==> src/rtl/uart_tx_frame.sv <==
// uart_tx_frame: start / data (LSB first) / optional parity / stop serializer; start bit begins the cycle after acceptance.
// ready = !busy; with UART_TX_HOLD_BUF_EN a one-entry holding buffer makes ready = !buf_full for gapless frames.
module uart_tx_frame #(
    parameter int DATA_WIDTH = 8
) (
    input  logic                  clk_TX,
    input  logic                  rst,
    input  logic [DATA_WIDTH-1:0] P_DATA,
    input  logic                  Data_Valid,
    input  logic                  PAR_EN,
    input  logic                  PAR_TYP,
    input  logic [5:0]            prescale,
    output logic                  TX_OUT,
    output logic                  busy,
    output logic                  ready
);

    typedef enum logic [2:0] {IDLE, START, DATA, PARITY, STOP} state_t;

    state_t                state_q, state_d;
    logic [5:0]            edge_q, edge_d;
    logic [5:0]            p_q, p_d;
    logic [2:0]            bit_q, bit_d;
    logic [DATA_WIDTH-1:0] data_q, data_d;
    logic                  par_en_q, par_en_d;
    logic                  par_typ_q, par_typ_d;
    logic                  tx_q, tx_d;
    logic                  accept, last_edge;
    logic [2:0]            nxt_bit;

    // Only 16 and 32 are honoured; everything else falls back to 8 clocks per bit.
    function automatic logic [5:0] decode_p(input logic [5:0] ps);
        case (ps)
            6'd16:   decode_p = 6'd16;
            6'd32:   decode_p = 6'd32;
            default: decode_p = 6'd8;
        endcase
    endfunction

`ifdef UART_TX_HOLD_BUF_EN
    logic [DATA_WIDTH-1:0] buf_data_q, buf_data_d;
    logic                  buf_pe_q, buf_pe_d;
    logic                  buf_pt_q, buf_pt_d;
    logic [5:0]            buf_p_q, buf_p_d;
    logic                  buf_full_q, buf_full_d;

    assign ready = !buf_full_q;
`else
    assign ready = !busy;
`endif

    assign busy      = (state_q != IDLE);
    assign accept    = Data_Valid && ready;
    assign last_edge = (edge_q == p_q - 6'd1);
    assign nxt_bit   = bit_q + 3'd1;
    assign TX_OUT    = tx_q;

    always_comb begin
        state_d   = state_q;
        edge_d    = edge_q;
        bit_d     = bit_q;
        data_d    = data_q;
        par_en_d  = par_en_q;
        par_typ_d = par_typ_q;
        p_d       = p_q;
        tx_d      = tx_q;
`ifdef UART_TX_HOLD_BUF_EN
        buf_data_d = buf_data_q;
        buf_pe_d   = buf_pe_q;
        buf_pt_d   = buf_pt_q;
        buf_p_d    = buf_p_q;
        buf_full_d = buf_full_q;
        if (accept && busy) begin
            buf_data_d = P_DATA;
            buf_pe_d   = PAR_EN;
            buf_pt_d   = PAR_TYP;
            buf_p_d    = decode_p(prescale);
            buf_full_d = 1'b1;
        end
`endif
        if (state_q != IDLE)
            edge_d = last_edge ? 6'd0 : edge_q + 6'd1;

        case (state_q)
            IDLE: begin
                tx_d = 1'b1;
`ifdef UART_TX_HOLD_BUF_EN
                // A frame buffered during the last stop cycle starts from here.
                if (buf_full_q) begin
                    data_d     = buf_data_q;
                    par_en_d   = buf_pe_q;
                    par_typ_d  = buf_pt_q;
                    p_d        = buf_p_q;
                    buf_full_d = 1'b0;
                    state_d    = START;
                    tx_d       = 1'b0;
                end else
`endif
                if (accept) begin
                    data_d    = P_DATA;
                    par_en_d  = PAR_EN;
                    par_typ_d = PAR_TYP;
                    p_d       = decode_p(prescale);
                    state_d   = START;
                    tx_d      = 1'b0;
                end
            end
            START: begin
                if (last_edge) begin
                    state_d = DATA;
                    bit_d   = 3'd0;
                    tx_d    = data_q[0];
                end
            end
            DATA: begin
                if (last_edge) begin
                    if (bit_q == 3'(DATA_WIDTH - 1)) begin
                        bit_d = 3'd0;
                        if (par_en_q) begin
                            state_d = PARITY;
                            tx_d    = (^data_q) ^ par_typ_q;
                        end else begin
                            state_d = STOP;
                            tx_d    = 1'b1;
                        end
                    end else begin
                        bit_d = nxt_bit;
                        tx_d  = data_q[nxt_bit];
                    end
                end
            end
            PARITY: begin
                if (last_edge) begin
                    state_d = STOP;
                    tx_d    = 1'b1;
                end
            end
            STOP: begin
                if (last_edge) begin
                    state_d = IDLE;
                    tx_d    = 1'b1;
`ifdef UART_TX_HOLD_BUF_EN
                    if (buf_full_q) begin
                        data_d     = buf_data_q;
                        par_en_d   = buf_pe_q;
                        par_typ_d  = buf_pt_q;
                        p_d        = buf_p_q;
                        buf_full_d = 1'b0;
                        state_d    = START;
                        tx_d       = 1'b0;
                    end
`endif
                end
            end
            default: begin
                state_d = IDLE;
                tx_d    = 1'b1;
            end
        endcase
    end

    always_ff @(posedge clk_TX) begin
        if (rst) begin
            state_q   <= IDLE;
            edge_q    <= 6'd0;
            bit_q     <= 3'd0;
            data_q    <= '0;
            par_en_q  <= 1'b0;
            par_typ_q <= 1'b0;
            p_q       <= 6'd8;
            tx_q      <= 1'b1;
`ifdef UART_TX_HOLD_BUF_EN
            buf_data_q <= '0;
            buf_pe_q   <= 1'b0;
            buf_pt_q   <= 1'b0;
            buf_p_q    <= 6'd8;
            buf_full_q <= 1'b0;
`endif
        end else begin
            state_q   <= state_d;
            edge_q    <= edge_d;
            bit_q     <= bit_d;
            data_q    <= data_d;
            par_en_q  <= par_en_d;
            par_typ_q <= par_typ_d;
            p_q       <= p_d;
            tx_q      <= tx_d;
`ifdef UART_TX_HOLD_BUF_EN
            buf_data_q <= buf_data_d;
            buf_pe_q   <= buf_pe_d;
            buf_pt_q   <= buf_pt_d;
            buf_p_q    <= buf_p_d;
            buf_full_q <= buf_full_d;
`endif
        end
    end

endmodule

==> config.mk <==
export PLATFORM = ihp-sg13g2
export DESIGN_NAME = uart_tx_frame
export DESIGN_NICKNAME = d
export VERILOG_FILES = /design/src/rtl/uart_tx_frame.sv
export SDC_FILE = /design/constraint.sdc
export NUM_CORES = 1
export LEC_CHECK = 0
export BUFFER_PORTS_ARGS = -buffer_cell sg13g2_buf_4
export CORE_UTILIZATION = 28
export CTS_CLUSTER_DIAMETER = 50
export CTS_CLUSTER_SIZE = 7
export DETAILED_ROUTE_END_ITERATION = 10
export GPL_ROUTABILITY_DRIVEN = 0
export PLACE_DENSITY = 0.45
export SLEW_MARGIN = 15
export SYNTH_ARGS = -nofsm -noshare
export SYNTH_HDL_FRONTEND = slang
export SYNTH_SLANG_ARGS = --single-unit
==> constraint.sdc <==
create_clock -name clk_TX -period 3.1 [get_ports clk_TX]
set_clock_uncertainty 0.05 [all_clocks]
set_input_delay 0.31 -clock clk_TX [delete_from_list [all_inputs] [get_ports clk_TX]]
set_output_delay 0.31 -clock clk_TX [all_outputs]
set_load 0.01 [all_outputs]
# Word level (Yosys, flattened, before mapping)
# Index checks and enable logic that the tools add are counted.
[classes]
eq_ne = 15
magnitude_cmp = 1
bitwise_logic = 1
addsub = 3
muxes = 22
n_reduce_logical = 11
[ops]
columns = ["op", "count"]
rows = [
  ["$mux 3", 9],
  ["$pmux 3 s5", 1],
  ["$ne 2x2->1 const B", 6],
  ["$pmux 6 s2", 1],
  ["$reduce_xor 8->1", 1],
  ["$mux 1", 7],
  ["$add 6x1->6 const B", 1],
  ["$eq 3x2->1 const B", 2],
  ["$eq 3x3->1 const B", 2],
  ["$eq 6x5->1 const B", 1],
  ["$eq 6x6->1", 1],
  ["$eq 6x6->1 const B", 1],
  ["$mux 6", 1],
  ["$pmux 3 s2", 1],
  ["$reduce_and 3->1", 2],
  ["$reduce_and 6->1", 1],
  ["$sub 6x1->6 const B", 1],
  ["$lt 3x4->1 const B", 1],
  ["$pmux 1 s4", 1],
  ["$add 3x1->3 const B", 1],
  ["$bmux 1 s3", 1],
  ["$eq 3x1->1 const B", 1],
  ["$logic_not 3->1", 1],
  ["$reduce_bool 3->1", 1],
  ["other kinds (7)", 7],
]
[word_totals]
regBits = 29
output_inout_bits = 3
elab_cells = 61

# Logic depth before layout (Yosys ltp)
# Gate-level depths: netlist of run 1.
[depth]
ltp_word = 6
ltp_mapped = 7
ltp_nobuf = 6

# Worst setup path after synthesis of run 1
# Ideal clock, no wire load.
[synth_timing]
path_kind = "reg2reg"
startpoint = "register edge_q[5]"
endpoint = "register state_q[1]"
n_path_buf = 1
arrival_time_ns = 0.974
path_slack_ns = 1.953
stages_incl_launch_ff = 8
period_less_slack_ns = 1.147
path_cell_list = "dfrbpq_1 xnor2_1 xnor2_1 or4_1 buf_4 a21oi_2 nand4_1 a21oi_2"
[synth_via]
elab_chain_cells = 3
word_cells_on_any_way = 6
classes_between = "eq/ne (5); reduce/logical (1)"
[synth_rtl]
columns = ["element", "line_no", "rtl"]
rows = [
  ["start, declared", "21", "logic [5:0] edge_q, edge_d;"],
  ["start signal, assigned", "181", "edge_q <= edge_d;"],
  ["$eq 6x6->1 *", "54", "assign last_edge = (edge_q == p_q - 6'd1);"],
  ["$ne 2x2->1 (no line)", "n/a", ""],
  ["$reduce_and 6->1 (no line) *", "n/a", ""],
  ["end signal, assigned", "180", "state_q <= state_d;"],
  ["end, declared", "20", "state_t state_q, state_d;"],
]
# Mark *: on every way between the ends. The rest lies on a longest branch, timed or not.
# A chain may end at the register's enable or synchronous reset.

# Worst setup path in the final report of run 1
[layout_timing]
startpoint = "register state_q[0]"
endpoint = "register data_q[4]"
[layout_via]
elab_chain_cells = 4
word_cells_on_any_way = 5
classes_between = "reduce/logical (5)"
[layout_rtl]
columns = ["element", "line_no", "rtl"]
rows = [
  ["$reduce_bool 3->1", "52", "assign busy = (state_q != IDLE);"],
  ["$logic_not 1->1", "49", "assign ready = !busy;"],
  ["$logic_and 1x1->1", "53", "assign accept = Data_Valid && ready;"],
  ["$reduce_and 2->1 (no line) *", "n/a", ""],
  ["end signal, assigned", "183", "data_q <= data_d;"],
  ["end, declared", "24", "logic [DATA_WIDTH-1:0] data_q, data_d;"],
]
# Marks and branches as above.

==> flow_summary.yaml, run 1 <==
run_status:
  status: "finished, final reports clean"
floorplan:
  ios: 22
  die_h_um: 135
  start_util_pct: 28.6
  n_tap_cell: 0
  core_area_um2: 9810
  die_w_um: 135
  num_rows: 26
  die-area_um2: 18300
layout:
  final_cell_mix: "nand2_1, dfrbpq_1, tiehi, buf_4, a21oi_1"
  layout-drive-gt1-share_pct: 14.4
  antenna_cells: 0
  layout_commonest_cell: "nand2_1"
  syn2layout_area_growth_pct: 17.0
  fin_nets: 248
  n_fill_cell: 681
clock_network:
  ctsHoldBuffers: 0
  clk_transition_reported_paths_ns: 0.05
  clock_tree.buffer_depth: 2
  tritoncts: "done"
  cts_sinks: 26
  h-tree-depth: 2
  cts_buffers: 5
  cts_root_buffer: "buf_4"
  clock_latency_ns: 0.20
  cts-resized-gates: 0
  cts_setup_buffers: 0
drt:
  dr.first_iter.drc_count: 30
  via_count: 1228
  drt_wl_total_um: 4710
  wire_per_inst_um: 20.6
  dr.pass1.iters: 4
  remaining_drc_errors: 0
  ant_nets: 0
  viasPerCell: 5.36
timing:
  drv_fanout: 0
  rsz0062_at_grt: "no"
  slew_headroom_pct: 85.9
  finalMaxSlewViolations: 0
  final-hold-violation-count: 0
  setup_tns_ns: 0
  min_period_ns: 1.36
  worst_slew_pin_slew_ns: 0.355
  setup_viol: 0
  finalCritPeriodShare_pct: 43.9
  fmax_ghz: 0.735
logic_synthesis:
  syn_avg_cell_area_um2: 15.7
  ys_warn_count: 1
  yosys_register_bits: 26
  post_synth_instance_area_um2: 2810
  synth.distinct_cells: 31
  ys_seq_area_share_pct: 45.4
  synthCells: 179
setup_path:
  critPathKind: "flop to flop"
  crit_required_ns: 3.12
  path_cells: "nor3_2, inv_4, nor2_2, buf_1, nand2_1, a21oi_1"
  reg2reg_slack_ns: 1.74
  max_stage_delay_ns: 0.34
  path_delay_family: "simple AND/OR/NAND/NOR gates"
  crit_path_start: "state_q[0]$_SDFFE_PP0P_"
  r2r-end: "data_q[4]$_SDFFE_PP0P_"
  cpMaxStageDelayCell: "nor3_2"
  cp_num_cells: 6
  cp-endpoint: "data_q[4]$_SDFFE_PP0P_"
  arrival_ns: 1.38
  path_max_fanout: 8
  startpoint_type: "flop"
  r2r-start: "state_q[0]$_SDFFE_PP0P_"
  worstRegToRegCells: 6
  critPathBufInv: 2
  crit_path_end_kind: "flop"
power_and_ir_drop:
  powerDensity_nw_per_um2: 288
  total_power_uw: 946
  power.leakage_nw: 413
  ir_drop_mv: 3.07
grt:
  antenna_found_initial: 0
  grt_pass1_vias: 1375
  grt_max_degree: 9
  overflow: 0
  grt_pass1_wl_um: 8010
  grt_usage_pct: 3.93
placement:
  portBuffers: 21
  dp_hpwl_um: 3630
min_path:
  min_from: "rst"
  min_path_type: "primary input to flop"
job:
  maxCapViolCount: 0
[worst min-delay path by stage]
stage | endpoint | cells past startpoint
after global routing | p_q[5]$_SDFFE_PP0P_ | 2
after detailed placement | p_q[5]$_SDFFE_PP0P_ | 2
final | p_q[5]$_SDFFE_PP0P_ | 2
after CTS | p_q[5]$_SDFFE_PP0P_ | 2
after floorplan | p_q[5]$_SDFFE_PP0P_ | 2
after global placement | p_q[5]$_SDFFE_PP0P_ | 2
[sequential cells by signal, summed over array words and instances, names as in the netlist]
name and count:
state_q 3, par_typ_q 1, data_q 8, edge_q 6, par_en_q 1, p_q 3
TX_OUT 1, bit_q 3
[metrics by stage]
step,hold slack (ns),cells,util (%),cell area [um^2],setup slack [ns]
after global placement,0.251,222,32.6,3200,1.68
after CTS,0.204,229,33.5,3280,1.69
after global routing,0.199,229,33.5,3280,1.56
after floorplan,0.231,204,-,2990,1.95
final,0.212,229,33.5,3280,1.74
after detailed placement,0.249,222,32.6,3200,1.70
[area by class of cell]
class,instances,area (um^2),area share (%)
multi-input combinational,135,1340,40.8
sequential,26,1270,38.8
timing repair buffer,28,356,10.8
tie,26,189,5.75
clock buffer,5,72.6,2.21
inverter,7,43.5,1.33
clock inverter,2,10.9,0.331
[cells in the mapped netlist]
library cell  count  area, um^2
xnor2_1          10         145
inv_4             1        10.9
or4_1             1        14.5
buf_4             3        43.5
and2_1            2        18.1
nor3_1            5        45.4
nor2_1           16         116
a21oi_2           2        29.0
nand2b_1          5        45.4
nand4_1           5        54.4
nand2_2           1        10.9
dfrbpq_1         26        1270
nand3b_1          2        25.4
nand3_1           5        45.4
a21oi_1          20         181
nor2_2            1        10.9
buf_8             3        70.8
tiehi             1        7.26
a21o_1            1        12.7
a22oi_1           3        32.5
nor3_2            1        16.3
or2_1             1        9.07
buf_1             4        29.0
nor2b_1           2        18.1
mux4_1            1        38.1
nand2_1          30         218
nor2b_2           1        12.7
nor4_1            2        21.8
inv_1             6        32.7
o21ai_1           8        72.6
xor2_1           10         145
[report_power, final]
| part | switching, mW | internal (mW) |
|---|---|---|
| Clock | 0.0766 | 0.0617 |
| Sequential | 0.0297 | 0.516 |
| Combinational | 0.141 | 0.120 |
| Total | 0.248 | 0.698 |
[per-layer routing]
layer   wire length (um)  track usage, %  part of all wire [%]
Metal2              2230            8.59                    47
Metal3              2440            7.24                    52
Metal4                36               0                  0.76
Metal5                 0               0                     0
[cells by family after synthesis]
| family | Yosys count | synth area share [%] |
|---|---|---|
| and+or+nand+nor | 80 | 24.3 |
| AOI/OAI and AO/OA | 34 | 11.7 |
| buffers and inverters | 17 | 6.66 |
| other | 1 | 0.259 |
| DFF | 26 | 45.4 |
| xor gates and xnor gates | 20 | 10.3 |
| muxes | 1 | 1.36 |
Power figures use the tool's default switching activity.
==> inputs of run 2 (changes only) <==
- clock period: 3.1 -> 1.3 ns (I/O delays scaled with it)
==> flow_summary.yaml, run 2 (synthesis gave the netlist of run 1 again) <==
run_status:
  status: "finished, final reports clean"
grt:
  grt_pass1_vias: 1364
  grt_pass1_wl_um: 7700
  antenna_found_initial: 0
  grt_max_degree: 9
  grt_usage_pct: 3.77
  overflow: 0
timing:
  setup_viol: 0
  worst_slew_pin_slew_ns: 0.262
  final-hold-violation-count: 0
  rsz0062_at_grt: "no"
  slew_headroom_pct: 89.5
  drv_fanout: 0
  finalCritPeriodShare_pct: 94.1
  min_period_ns: 1.22
  setup_tns_ns: 0
  finalMaxSlewViolations: 0
  fmax_ghz: 0.818
layout:
  largest_register_ffs: 8
  syn2layout_area_growth_pct: 20.4
  reg_top3: "data_q x8, edge_q x6"
  antenna_cells: 0
  fin_nets: 257
  layout_commonest_cell: "nand2_1"
  largest_register: "data_q"
  utilization_pct: 34.4
  final_cell_mix: "nand2_1, tiehi, buf_4"
  layout-drive-gt1-share_pct: 18.5
setup_path:
  arrival_ns: 1.24
  path_max_fanout: 6
  crit_required_ns: 1.31
  startpoint_type: "flop"
  critPathKind: "flop to flop"
  crit_path_end_kind: "flop"
clock_network:
  clock_tree.buffer_depth: 2
  cts_root_buffer: "buf_4"
  clock_latency_ns: 0.19
  cts_buffers: 5
  h-tree-depth: 2
  tritoncts: "done"
  cts_sinks: 26
  clk_transition_reported_paths_ns: 0.05
drt:
  via_count: 1245
  dr.first_iter.drc_count: 53
  metal2Wirelength_um: 2290
  ant_nets: 0
  metal3_length_um: 2270
  dr.pass1.iters: 6
  remaining_drc_errors: 0
  drt_wl_total_um: 4570
  wire_per_inst_um: 19.2
  metal4_length_um: 12
  viasPerCell: 5.23
power_and_ir_drop:
  total_power_mw: 2.31
  ir_drop_mv: 8.88
  power.leakage_nw: 411
  powerDensity_nw_per_um2: 682
floorplan:
  n_tap_cell: 0
  num_rows: 26
  start_util_pct: 28.6
  ios: 22
  die_w_um: 135
  die_h_um: 135
  die-area_um2: 18300
  core_area_um2: 9810
min_path:
  min_path_type: "primary input to flop"
placement:
  portBuffers: 21
  dp_hpwl_um: 3640
job:
  maxCapViolCount: 0
==> run 2: area by class of cell <==
class	instances	area, um^2
repair buffers	37	430
fillers	671	6430
clock inverters	2	10.9
flip-flops and latches	26	1280
tie cells	26	189
inverters	7	43.5
clock buffers	5	72.6
multi-input cells	135	1350
==> run 2: worst max-delay path: stages, from the launching register on <==
cell      delay [ns]
dfrbpq_1        0.20
xnor2_1         0.11
xnor2_1         0.11
or4_1           0.29
a21oi_2         0.13
buf_1           0.09
nor2_1          0.03
nor3_1          0.09
==> run 2: through the flow <==
stage / worst slack, ns / std cells / hold WS [ns] / area (um^2)
floorplan: 0.153 / 204 / 0.186 / 2990
global placement: 0.0615 / 227 / 0.243 / 3250
detailed placement: 0.0536 / 227 / 0.246 / 3250
CTS: 0.0345 / 234 / 0.0350 / 3330
global route: 0.00519 / 238 / 0.0257 / 3380
finish: 0.0768 / 238 / 0.0418 / 3380
==> run 2: repair_timing <==
action / 4_1_cts / 5_1_grt
endpoints found under the setup margin: 0 / 6
setup buffers: 0 / 4
endpoints found under the hold margin: 0 / 0
gates resized for setup: 0 / 6
hold buffers: 0 / 0
==> run 2: path summary, 6_finish.rpt <==
| kind | from | endpoint | slack [ns] | cells after the start |
|---|---|---|---|---|
| min reg2reg | p_q[4]$_SDFFE_PP0P_ | p_q[4]$_SDFFE_PP0P_ | 0.27 | 2 |
| max | edge_q[5]$_SDFFE_PP0P_ | state_q[0]$_SDFFE_PP0P_ | 0.08 | 7 |
| max reg2reg | edge_q[5]$_SDFFE_PP0P_ | state_q[0]$_SDFFE_PP0P_ | 0.08 | 7 |
| min | rst | state_q[1]$_SDFFE_PP0P_ | 0.04 | 2 |
==> run 2: power by group <==
part / internal (mW) / switching (mW)
combinational: 0.322 / 0.367
sequential: 1.23 / 0.0546
clock: 0.147 / 0.180
==> run 2: metal layers <==
metal	global-route usage, %	share of wire, %	up-vias
Metal1	-	-	709
Metal2	8.28	50	530
Metal3	6.93	50	6
Metal4	0	0.26	0
Metal5	0	0	-
==> inputs of run 3 (changes only) <==
- CORE_MARGIN: unset -> 17
- SKIP_CTS_REPAIR_TIMING: unset -> 1
==> flow_summary.yaml, run 3 (synthesis gave the netlist of run 1 again) <==
setup_path:
  crit_required_ns: 1.32
  r2r-end: "TX_OUT$_SDFFE_PP1P_"
  critPathKind: "flop to flop"
  arrival_ns: 1.30
  cpMaxStageDelayCell: "or4_1"
  r2r-start: "p_q[3]$_SDFFE_PP1P_"
  startpoint_type: "flop"
  crit_path_end_kind: "flop"
  path_cells: "xor2_1, xnor2_1, or4_1, and2_1, nor4_2, a22oi_1"
  critPathBufInv: 0
  worstRegToRegCells: 6
  reg2reg_slack_ns: 0.02
  path_max_fanout: 7
  max_stage_delay_ns: 0.30
  path_delay_family: "simple AND/OR/NAND/NOR gates"
grt:
  grt_usage_pct: 3.84
  grt_pass1_vias: 1370
  grt_max_degree: 9
  overflow: 0
  antenna_found_initial: 0
  grt_pass1_wl_um: 7740
placement:
  dpl_cell_area_um2: 3250
  dp_hpwl_um: 3680
  pre_cts_ws_ns: 0.0694
  numPlacedInstances: 228
  portBuffers: 21
clock_network:
  tritoncts: "done"
  h-tree-depth: 2
  clk_transition_reported_paths_ns: 0.05
  clock_tree.buffer_depth: 2
  clock_latency_ns: 0.20
  cts_root_buffer: "buf_4"
  cts_buffers: 5
  cts_sinks: 26
timing:
  min_period_ns: 1.28
  hold_slack_ns: 0.0389
  finalCritPeriodShare_pct: 98.5
  rsz0062_at_grt: "yes"
  setup_tns_ns: 0
  drv_fanout: 0
  slew_headroom_pct: 88.5
  fin_ws_ns: 0.0192
  worst_slew_pin_slew_ns: 0.288
  finalMaxSlewViolations: 0
  fmax_ghz: 0.781
  final-hold-violation-count: 0
  setup_viol: 0
layout:
  fin_area_um2: 3380
  utilization_pct: 35.9
  reg_top3: "data_q x8, edge_q x6"
  layout_commonest_cell: "nand2_1"
  largest_register_ffs: 8
  final_cells: 239
  largest_register: "data_q"
  antenna_cells: 0
  regArea_um2: 1280
  layout-drive-gt1-share_pct: 16.7
  n_fill_cell: 648
  syn2layout_area_growth_pct: 20.6
  multi_input_area_um2: 1350
  fin_nets: 258
  final_cell_mix: "nand2_1, buf_4, tiehi"
min_path:
  hold_path_end: "state_q[1]$_SDFFE_PP0P_"
  hold_depth: 2
  min_path_type: "primary input to flop"
  min_from: "rst"
power_and_ir_drop:
  power.leakage_nw: 384
  ir_drop_mv: 7.70
  powerDensity_nw_per_um2: 683
  total_power_mw: 2.31
drt:
  remaining_drc_errors: 0
  metal3_length_um: 2330
  metal4_length_um: 31
  dr.first_iter.drc_count: 28
  metal2Wirelength_um: 2410
  drt_wl_total_um: 4770
  viasPerCell: 5.32
  ant_nets: 0
  via_count: 1272
  wire_per_inst_um: 20.0
  dr.pass1.iters: 4
floorplan:
  die-area_um2: 18000
  num_rows: 25
  start_util_pct: 29.8
  ios: 22
  n_tap_cell: 0
  die_w_um: 134
  core_area_um2: 9430
  die_h_um: 134
run_status:
  status: "finished, final reports clean"
job:
  maxCapViolCount: 0
[run 3: worst max path at each step]
stage                             from                       to  slack [ns]  depth (start not counted)
6_report           p_q[3]$_SDFFE_PP1P_      TX_OUT$_SDFFE_PP1P_        0.02                          6
5_1_grt            p_q[4]$_SDFFE_PP0P_      TX_OUT$_SDFFE_PP1P_       -0.04                          6
4_1_cts            p_q[3]$_SDFFE_PP1P_  state_q[1]$_SDFFE_PP0P_        0.05                          6
3_5_place_dp    edge_q[5]$_SDFFE_PP0P_  state_q[1]$_SDFFE_PP0P_        0.07                          6
3_3_place_gp   state_q[2]$_SDFFE_PP0P_   data_q[7]$_SDFFE_PP0P_        0.07                          6
2_1_floorplan   edge_q[5]$_SDFFE_PP0P_  state_q[1]$_SDFFE_PP0P_        0.15                          7
[run 3: layout make-up]
| cell class | instances | share of cell area (%) |
|---|---|---|
| clock buffer | 5 | 2.14 |
| clock inverter | 2 | 0.322 |
| inverter | 7 | 1.29 |
| multi-input combinational | 135 | 39.9 |
| sequential | 26 | 37.7 |
| tie | 26 | 5.58 |
| timing repair buffer | 38 | 13.0 |
[run 3: where the power goes]
part	total (mW)	switching, mW	internal, mW
sequential	1.29	0.0562	1.23
clock	0.327	0.180	0.147
combinational	0.697	0.375	0.322
[run 3: per-layer routing]
metal / GRT usage [%] / share of wire [%] / vias up
Metal5: 0 / 0 / -
Metal4: 0 / 0.65 / 0
Metal3: 6.97 / 49 / 9
Metal2: 8.52 / 51 / 552
Metal1: - / - / 711
